[config.mk]
export PLATFORM = ihp-sg13g2
export DESIGN_NAME = smart_stack
export DESIGN_NICKNAME = d
export VERILOG_FILES = /design/src/rtl/smart_stack.sv
export SDC_FILE = /design/constraint.sdc
export NUM_CORES = 1
export LEC_CHECK = 0
export BUFFER_PORTS_ARGS = -buffer_cell sg13g2_buf_2
export CAP_MARGIN = 20
export CORE_AREA = 25 25 380 206
export CTS_CLUSTER_DIAMETER = 60
export DETAILED_ROUTE_END_ITERATION = 7
export DIE_AREA = 0 0 405 231
export PLACE_DENSITY = 0.4
export SETUP_SLACK_MARGIN = 0.2
export SYNTH_ARGS = -nofsm -noshare
export SYNTH_HDL_FRONTEND = slang
export SYNTH_SLANG_ARGS = --single-unit
[constraint.sdc]
create_clock -name i_clk -period 4.9 [get_ports i_clk]
set_clock_uncertainty 0.2 [all_clocks]
set_input_delay 0.735 -clock i_clk [delete_from_list [all_inputs] [get_ports i_clk]]
set_output_delay 0.735 -clock i_clk [all_outputs]
set_load 0.005 [all_outputs]
[src/rtl/smart_stack.sv]
// Hardware data stack: eight-entry shift-register stack with registered views of the top two
// entries. One operation per clock, selected by a 3-bit code and gated by a store strobe.
module smart_stack #(
  parameter int unsigned WIDTH = 16,
  parameter int unsigned DEPTH = 8
) (
  input  logic             i_clk,
  input  logic             i_rst,
  input  logic             i_fetch,
  input  logic             i_store,
  input  logic [2:0]       i_function,
  input  logic [WIDTH-1:0] i_write_D,
  output logic [WIDTH-1:0] o_read_A,
  output logic [WIDTH-1:0] o_read_B
);

  typedef enum logic [2:0] {
    OpNop   = 3'b000,
    OpPush  = 3'b001,
    OpDrop  = 3'b010,
    OpDup   = 3'b011,
    OpSwap  = 3'b100,
    OpOver  = 3'b101,
    OpRepl1 = 3'b110,
    OpRepl2 = 3'b111
  } op_e;

  logic [WIDTH-1:0] stack_q [DEPTH];
  logic [WIDTH-1:0] stack_d [DEPTH];

  always_comb begin
    stack_d = stack_q;
    // i_function may be undriven while i_store is low, so decode only under the strobe.
    if (i_store) begin
      case (op_e'(i_function))
        OpPush: begin
          for (int i = 1; i < DEPTH; i++) stack_d[i] = stack_q[i-1];
          stack_d[0] = i_write_D;
        end
        OpDrop: begin
          for (int i = 0; i < DEPTH - 1; i++) stack_d[i] = stack_q[i+1];
          stack_d[DEPTH-1] = '0;
        end
        OpDup: begin
          for (int i = 1; i < DEPTH; i++) stack_d[i] = stack_q[i-1];
        end
        OpSwap: begin
          stack_d[0] = stack_q[1];
          stack_d[1] = stack_q[0];
        end
        OpOver: begin
          for (int i = 1; i < DEPTH; i++) stack_d[i] = stack_q[i-1];
          stack_d[0] = stack_q[1];
        end
        OpRepl1: stack_d[0] = i_write_D;
        OpRepl2: begin
          // A and B consumed, result pushed: everything below B moves up one slot.
          for (int i = 1; i < DEPTH - 1; i++) stack_d[i] = stack_q[i+1];
          stack_d[DEPTH-1] = '0;
          stack_d[0]       = i_write_D;
        end
        default: ;
      endcase
    end
  end

  always_ff @(posedge i_clk or posedge i_rst) begin
    if (i_rst) begin
      stack_q  <= '{default: '0};
      o_read_A <= '0;
      o_read_B <= '0;
    end else begin
      stack_q <= stack_d;
      // Outputs take the post-operation values of the same edge.
      if (i_fetch) begin
        o_read_A <= stack_d[0];
        o_read_B <= stack_d[1];
      end
    end
  end

endmodule

==> results of run 1 <==
## final timing paths
kind	end	slack, ns	cells past startpoint	startpoint
hold reg to reg	stack_q[11]	0.08	2	stack_q[11]
setup reg to reg	o_read_A[9]	3.92	4	stack_q[105]
hold / removal	stack_q[11]	0.08	2	stack_q[11]
max in group asynchronous	stack_q[86]	2.87	6	i_rst
setup / recovery	o_read_B[1]	2.62	8	i_function[0]
min in group asynchronous	stack_q[61]	0.61	2	i_rst
## tightest hold or removal path, cell delays in order, from the launching register on
cell and delay, ns:
dfrbpq_1 0.17, nand2_1 0.03, o21ai_1 0.04
## state kept, by name, summed over array words and instances (netlist names)
signal and flops:
o_read_B 16, stack_q 128, o_read_A 16
## per-stage QoR
stage	setup WS [ns]	hold slack, ns	instances	utilization [%]
global placement	2.326	0.07977	824	24.54
floorplan	1.034	0.06235	726	-
global route	2.478	0.1004	873	28.07
CTS	2.626	0.08196	873	28.07
finish	2.618	0.07746	873	28.07
detailed placement	2.294	0.07557	824	24.54
## cell usage after synthesis
cell | instances | share of area (%)
nand4_1 | 1 | 0.073
nand3_1 | 16 | 0.97
o21ai_1 | 52 | 3.2
nand2_1 | 83 | 4.0
buf_8 | 13 | 2.0
nor2_2 | 1 | 0.073
a22oi_1 | 47 | 3.4
inv_1 | 4 | 0.15
buf_2 | 16 | 0.97
a21oi_1 | 16 | 0.97
dfrbpq_1 | 160 | 52
buf_1 | 17 | 0.82
a221oi_1 | 16 | 1.6
nand3b_1 | 1 | 0.085
nor2b_1 | 20 | 1.2
a21o_1 | 32 | 2.7
nor3_2 | 3 | 0.33
or2_1 | 1 | 0.061
buf_4 | 14 | 1.4
and2_1 | 33 | 2.0
mux2_1 | 176 | 21
and3_1 | 1 | 0.085
xor2_1 | 2 | 0.19
nor2b_2 | 1 | 0.085
## kinds of logic after synthesis
| logic type | after synthesis |
|---|---|
| AND/OR/NAND/NOR | 161 |
| XOR/XNOR | 2 |
| buffers and inverters | 64 |
| AO/OA/AOI/OAI | 163 |
| flip-flops | 160 |
| multiplexers | 176 |
## power by group
group	internal, mW	switching (mW)
clock	1.45	0.525
combinational	0.195	0.161
sequential	2.00	0.0959
## per-layer routing
layer   global-route usage, %  vias up
Metal1                      -     3045
Metal2                  8.275     2702
Metal3                  8.412       31
Metal4                      0        0
Metal5                      0        -
## layout make-up
| class | count | area [um^2] |
|---|---|---|
| Fill cell | 4146 | 45270 |
| Sequential cell | 160 | 7838 |
| Multi-Input combinational cell | 502 | 6336 |
| Clock buffer | 49 | 2223 |
| Timing Repair Buffer | 158 | 1246 |
| Inverter | 4 | 21.77 |
==> out/qor.txt, run 1 <==
row cnt: 47
max frequency: 438.2 MHz
1st-iter DRT viols: 235
final-stage net count: 898
Clock transition at path regs: 0.02 ns
FF+latch count, synth: 160
Cell Pwr Density: 250.5 mW/mm^2
Hold Crit Class: reg2reg
failing checks: max-fanout violations
DIE HEIGHT: 231 um
maximum vdd ir drop: 2.905 mV
Area after DPL: 0.01544 mm^2
top sig layer: Metal4
initial antenna violation count: 0
TAP cells: 0
status: complete, but fails checks
Critical path buffers and inverters: 4
core box area: 0.06293 mm^2
Critical Path RT: 4.85 ns
# Post-CTS Setup Buffers: 0
H-tree depth: 5
post-synthesis xor/xnor area fraction: 0.1939%
Ys Warns: 1
Critical Path Sink Type: flip-flop
Routed Metal4 length: 81 um
CP Cell Sequence: buf_2, buf_1, nor2b_2, buf_1, nor3_2, buf_1, a22oi_1, o21ai_1
PortBufs: 54
first-pass GRT wire length: 46950 um
Worst Path Arrival: 2.23 ns
WS Path Type: in2reg
worst-case clock buffer depth: 3
Max Fanout on Critical Path: 8
slowest stage delay, CP: 0.36 ns
Worst path top cell family by delay: buffers and inverters
GPL Wtd Cong: 0.4728
Worst Setup Start Kind: primary input
max_slew headroom: 81.66%
design area: 0.01767 mm^2
largest family of logic cells by synthesized area: multiplexers
CTS Hold Buffers Added: 0
DR vias: 5778
DRC: 0
Tcrit/Tclk final: 46.57%
leakage power: 2952 nW
WL Metal2: 13260 um
Metal3 wire len: 15940 um
vias in the first global route: 6711
P&R area growth vs syn: 17.97%
Avg Inst Size Synth: 20.63 um^2
Post-Route WL: 29280 um
Via density: 6.619
total track usage: 4.189%
Syn Nets: 749
Initial Utilization: 23.79%
clock insertion delay at the later pin of the skew report: 0.29 ns
count of pins over their slew limit: 0
power consumption: 4.426 mW
largest net degree at the start of global routing: 17
total overflow reported by the global router: 0
Antenna diodes: 0
commonest non-fill, non-tap cells in the layout: mux2_1, dfrbpq_1, buf_1, nand2_1, buf_2
CTS Buf Count: 49
max-fanout violation count: 1
final setup vio count: 0
Netlist cell types: 24
min cycle time layout: 2.282 ns
compound-cell area share of the yosys netlist: 11.79%
max cap viols: 0
Post-DP HPWL: 22470 um
synthesized instance count: 726
Final ANT Viol Nets: 0
Syn Std Cell Area: 0.01497 mm^2
Die ar.: 0.09356 mm^2
most common cell after layout, fill and taps aside: mux2_1
Pre-Repair DR Iteration Count: 6
ratio of cells with drive above 1 in the final layout: 12.49%
multiplexer share of the synthesized area: 21.33%
Worst-Margin Slew: 0.4599 ns
drt wl/cell: 33.54 um
Setup TNS: 0 ns
Clock Sinks: 160
die width: 405 um
post_cts resized: 0
simple-gate area share of the yosys netlist: 8.992%
most frequent CP cell: buf_1
Slowest-stage cell, CP: nor3_2
RSZ-0062 raised after global routing: no
root buffer cell: buf_16
CTS tree: built
final hold vios: 0
sequential element share of the synthesized area: 52.35%
Boundary Pins: 55
Power figures use the tool's default switching activity.
==> run 2, diff against run 1 <==
Clock period 4.9 ns to 2.3 ns, I/O delays scaled along.
==> out/qor.txt, run 2 (synthesis gave the netlist of run 1 again) <==
top sig layer: Metal4
Max Fanout on Critical Path: 8
Via density: 6.457
post_cts resized: 0
ratio of cells with drive above 1 in the final layout: 14.57%
Clock Sinks: 160
Final ANT Viol Nets: 0
WL Metal2: 13860 um
Pre-Repair DR Iteration Count: 4
die width: 405 um
clock insertion delay at the later pin of the skew report: 0.29 ns
Die ar.: 0.09356 mm^2
# Post-CTS Setup Buffers: 0
count of pins over their slew limit: 0
Post-Route WL: 30400 um
total track usage: 4.355%
CTS tree: built
leakage power: 2946 nW
most flop-heavy register: stack_q
Post-DP HPWL: 23350 um
first-pass GRT wire length: 47970 um
max-fanout violation count: 1
TAP cells: 0
worst-case clock buffer depth: 3
GPL Wtd Cong: 0.4831
Tcrit/Tclk final: 67.68%
final setup vio count: 0
initial antenna violation count: 0
Routed Metal4 length: 58 um
Clock transition at path regs: 0.02 ns
1st-iter DRT viols: 221
drt wl/cell: 34.08 um
slowest stage delay, CP: 0.36 ns
Boundary Pins: 55
max cap viols: 0
core box area: 0.06293 mm^2
Hold Crit Class: reg2reg
worst r2r src: stack_q[104]
Worst Path Arrival: 1.52 ns
Critical Path RT: 2.27 ns
FF-to-FF End: o_read_A[8]
DIE HEIGHT: 231 um
row cnt: 47
Slowest-stage cell, CP: nor3_2
reg2reg setup slack: 1.31 ns
hold path cells: 2
P&R area growth vs syn: 19.76%
biggest regs: stack_q x128, o_read_A x16, o_read_B x16
PortBufs: 54
CTS Buf Count: 49
CTS Hold Buffers Added: 0
number of flip-flops in the largest register: 128
vias in the first global route: 6678
final hold vios: 0
Worst Hold Path EP: stack_q[2]
Cell Pwr Density: 527.7 mW/mm^2
Setup TNS: 0 ns
commonest non-fill, non-tap cells in the layout: mux2_1, dfrbpq_1, buf_1, nand2_1, buf_2
WS Path Type: in2reg
root buffer cell: buf_16
min cycle time layout: 1.557 ns
Critical path buffers and inverters: 4
Antenna diodes: 0
most common cell after layout, fill and taps aside: mux2_1
largest net degree at the start of global routing: 17
H-tree depth: 5
Hold Slack: 0.07822 ns
cells on worst reg2reg path: 4
final-stage net count: 917
Critical Path Sink Type: flip-flop
maximum vdd ir drop: 3.943 mV
Initial Utilization: 23.79%
max_slew headroom: 84.34%
Worst path top cell family by delay: buffers and inverters
Worst-Margin Slew: 0.3926 ns
max frequency: 642.4 MHz
status: complete, but fails checks
Worst Setup Start Kind: primary input
failing checks: max-fanout violations
DRC: 0
CP Cell Sequence: buf_2, buf_1, buf_1, nor3_2, buf_2, nand2_1, nand3_1
hold path startpoint: stack_q[2]
DR vias: 5760
total overflow reported by the global router: 0
Metal3 wire len: 16490 um
RSZ-0062 raised after global routing: no
[run 2: where the power goes]
group | total (mW) | switching [mW] | internal [mW]
Clock | 4.21 | 1.13 | 3.08
Sequential | 4.47 | 0.208 | 4.26
Combinational | 0.782 | 0.348 | 0.434
Total | 9.46 | 1.68 | 7.78
[run 2: final cells by class]
cell class | instances | area, um^2
clock buffers | 49 | 2223
fillers | 4110 | 45000
inverters | 4 | 27.22
multi-input cells | 502 | 6336
flip-flops and latches | 160 | 7838
repair buffers | 177 | 1510
[run 2: worst max path at each step]
stage / from / slack (ns) / to / cells past startpoint
final: i_function[2] / 0.74 / o_read_A[9] / 7
after global routing: i_function[1] / 0.61 / o_read_A[5] / 8
after CTS: i_function[2] / 0.74 / o_read_A[9] / 7
after detailed placement: i_function[2] / 0.43 / o_read_A[7] / 7
after global placement: i_function[2] / 0.40 / o_read_A[7] / 7
after floorplan: i_rst / 0.85 / o_read_A[0] / 1
[run 2: per-layer routing]
metal   global-route usage (%)  vias to the layer above
Metal3                   8.817                       16
Metal4                       0                        0
Metal2                   8.512                     2653
Metal5                       0                        -
Metal1                       -                     3091
[run 2: metrics by stage]
step                power (mW)  setup WS [ns]  util (%)  cells  cell area (um^2)
floorplan                4.986         0.8483         -    726             14980
global placement         5.312         0.3993     24.96    843             15710
detailed placement       5.300         0.4285     24.96    843             15710
CTS                      9.533         0.7412     28.50    892             17930
global route             9.783         0.6135     28.50    892             17930
finish                   9.463         0.7434     28.50    892             17930
[run 2: worst register-to-register path: stages (launching register included)]
cell and delay, ns:
dfrbpq_1 0.23, and2_1 0.11, a22oi_1 0.13, a21o_1 0.15
nand3_1 0.06
==> run 3, diff against run 2 <==
Settings changed: ABC_AREA set to 1, CORE_AREA 25 25 380 206 to 25 25 369 201, DIE_AREA 0 0 405 231 to 0 0 394 226.
Clock period 2.3 ns to 1.5 ns, I/O delays scaled along.
==> out/qor.txt, run 3 <==
status: complete, but fails checks
failing checks: max-fanout violations
maximum vdd ir drop: 13.32 mV
synthesized instance count: 886
Syn Std Cell Area: 0.01409 mm^2
WS Path Type: in2reg
final-stage net count: 1122
first-pass GRT wire length: 44520 um
initial antenna violation count: 0
vias in the first global route: 6822
placed cells: 1031
Routed Metal4 length: 32 um
filler instances: 3977
Slowest-stage cell, CP: dlygate4sd3_1
leakage power: 2741 nW
max-fanout violation count: 1
Tcrit/Tclk final: 82.91%
Reg area: 0.007838 mm^2
max_slew headroom: 89.40%
Critical Path Sink Type: flip-flop
Critical path buffers and inverters: 3
sequential element share of the synthesized area: 55.63%
count of pins over their slew limit: 0
number of flip-flops in the largest register: 128
worst-case clock buffer depth: 3
Pre-Repair DR Iteration Count: 4
slowest stage delay, CP: 0.39 ns
FF+latch count, synth: 160
Via density: 5.647
most frequent CP cell: nand2_1
design area: 0.01790 mm^2
WL Metal2: 12950 um
Boundary Pins: 55
top area cells in the synthesized netlist: dfrbpq_1, nand2_1, a22oi_1
final core utilization: 29.99%
total overflow reported by the global router: 0
max cap viols: 0
max frequency: 804.1 MHz
Netlist cell types: 19
ys flop type: dfrbpq_1
Worst Setup Start Kind: primary input
Cell Pwr Density: 838.6 mW/mm^2
Avg Inst Size Synth: 15.91 um^2
DR vias: 6195
core box area: 0.05968 mm^2
CTS Buf Count: 49
row cnt: 46
Metal3 wire len: 14950 um
Post-Route WL: 27930 um
most flop-heavy register: stack_q
Worst path top cell family by delay: simple AND/OR/NAND/NOR gates
root buffer cell: buf_16
most common cell in the netlist: nand2_1
Post-DP HPWL: 21460 um
Hold Slack: 0.03184 ns
Max Fanout on Critical Path: 6
Ys Warns: 1
die width: 394 um
GPL Wtd Cong: 0.4737
largest net degree at the start of global routing: 17
Yosys top cell area share: 55.63%
Initial Utilization: 23.62%
commonest non-fill, non-tap cells in the layout: nand2_1, dfrbpq_1, buf_1, buf_2, inv_1
Die ar.: 0.08904 mm^2
Clock transition at path regs: 0.02 ns
TAP cells: 0
Syn Nets: 909
total track usage: 4.233%
Worst Path Arrival: 1.22 ns
Finished Layout Cells: 1097
final hold vios: 0
multi-input logic area: 0.005044 mm^2
ratio of cells with drive above 1 in the final layout: 21.42%
CTS tree: built
H-tree depth: 5
CP Cell Sequence: buf_2, inv_4, nand2_2, nor2_1, nor2_1, nand2_1, nand2_2, nand2_1, nand2_1, dlygate4sd3_1
Commonest cells post-synth: nand2_1, dfrbpq_1, inv_1
drt wl/cell: 25.46 um
top sig layer: Metal4
Hold Crit Class: in2reg
Synth area leader: dfrbpq_1
Area after DPL: 0.01541 mm^2
RSZ-0062 raised after global routing: no
Critical Path RT: 1.48 ns
Antenna diodes: 0
PortBufs: 54
Setup TNS: 0 ns
DRC: 0
clock insertion delay at the later pin of the skew report: 0.29 ns
1st-iter DRT viols: 138
Clock Sinks: 160
biggest regs: stack_q x128, o_read_A x16, o_read_B x16
DIE HEIGHT: 226 um
Final ANT Viol Nets: 0
most common cell after layout, fill and taps aside: nand2_1
Worst-Margin Slew: 0.2657 ns
P&R area growth vs syn: 27.01%
final setup vio count: 0
min cycle time layout: 1.244 ns
==> run 3: path summary, 6_finish.rpt <==
check	startpoint	endpoint	slack [ns]	depth (start not counted)
setup / recovery	i_function[2]	stack_q[126]	0.26	10
hold / removal	i_write_D[7]	stack_q[119]	0.03	5
setup reg to reg	stack_q[110]	stack_q[126]	0.41	5
hold reg to reg	o_read_A[10]	o_read_A[10]	0.09	2
max in group asynchronous	i_rst	o_read_B[9]	0.67	4
min in group asynchronous	i_rst	stack_q[91]	0.07	3
==> run 3: power breakdown <==
| group | total, mW | internal (mW) | switching, mW |
|---|---|---|---|
| combinational | 1.43 | 0.659 | 0.771 |
| sequential | 7.12 | 6.78 | 0.347 |
| clock | 6.46 | 4.73 | 1.73 |
| total | 15.0 | 12.2 | 2.85 |
==> run 3: stage by stage <==
stage	power (mW)	setup WS (ns)
after floorplan	7.987	0.2627
after global placement	8.603	0.08144
after detailed placement	8.599	-0.3050
after CTS	15.12	0.2255
after global routing	15.56	0.2218
final	15.01	0.2564
==> run 3: area by class of cell <==
cell class,count,area share [%]
flip-flops and latches,160,43.79
clock buffers,49,12.42
multi-input cells,577,28.18
inverters,87,2.757
repair buffers,224,12.85
==> run 3: cells by family after synthesis <==
kind of cell,after synthesis,share of synthesized area [%]
compound gates,177,12.82
buf+inv,149,8.589
flops,160,55.63
simple gates,400,22.96
==> run 3: routing by layer <==
metal,vias to the layer above,GRT usage (%)
Metal1,3444,-
Metal2,2732,8.450
Metal3,19,8.430
Metal4,0,0
Metal5,-,0
==> run 3: repair_timing <==
action,in CTS,in global routing
hold buffers,14,0
endpoints found under the setup margin,25,16
setup buffers,0,4
pin swaps,0,1
resized for setup,1,3
gates cloned,0,0
hold endpoints to repair,15,0
==> run 3: tightest hold or removal path, cell delays in order <==
cell and delay (ns):
buf_2 0.06, nand3_1 0.05, nand2_1 0.05, nand2_1 0.05, nand2_2 0.05
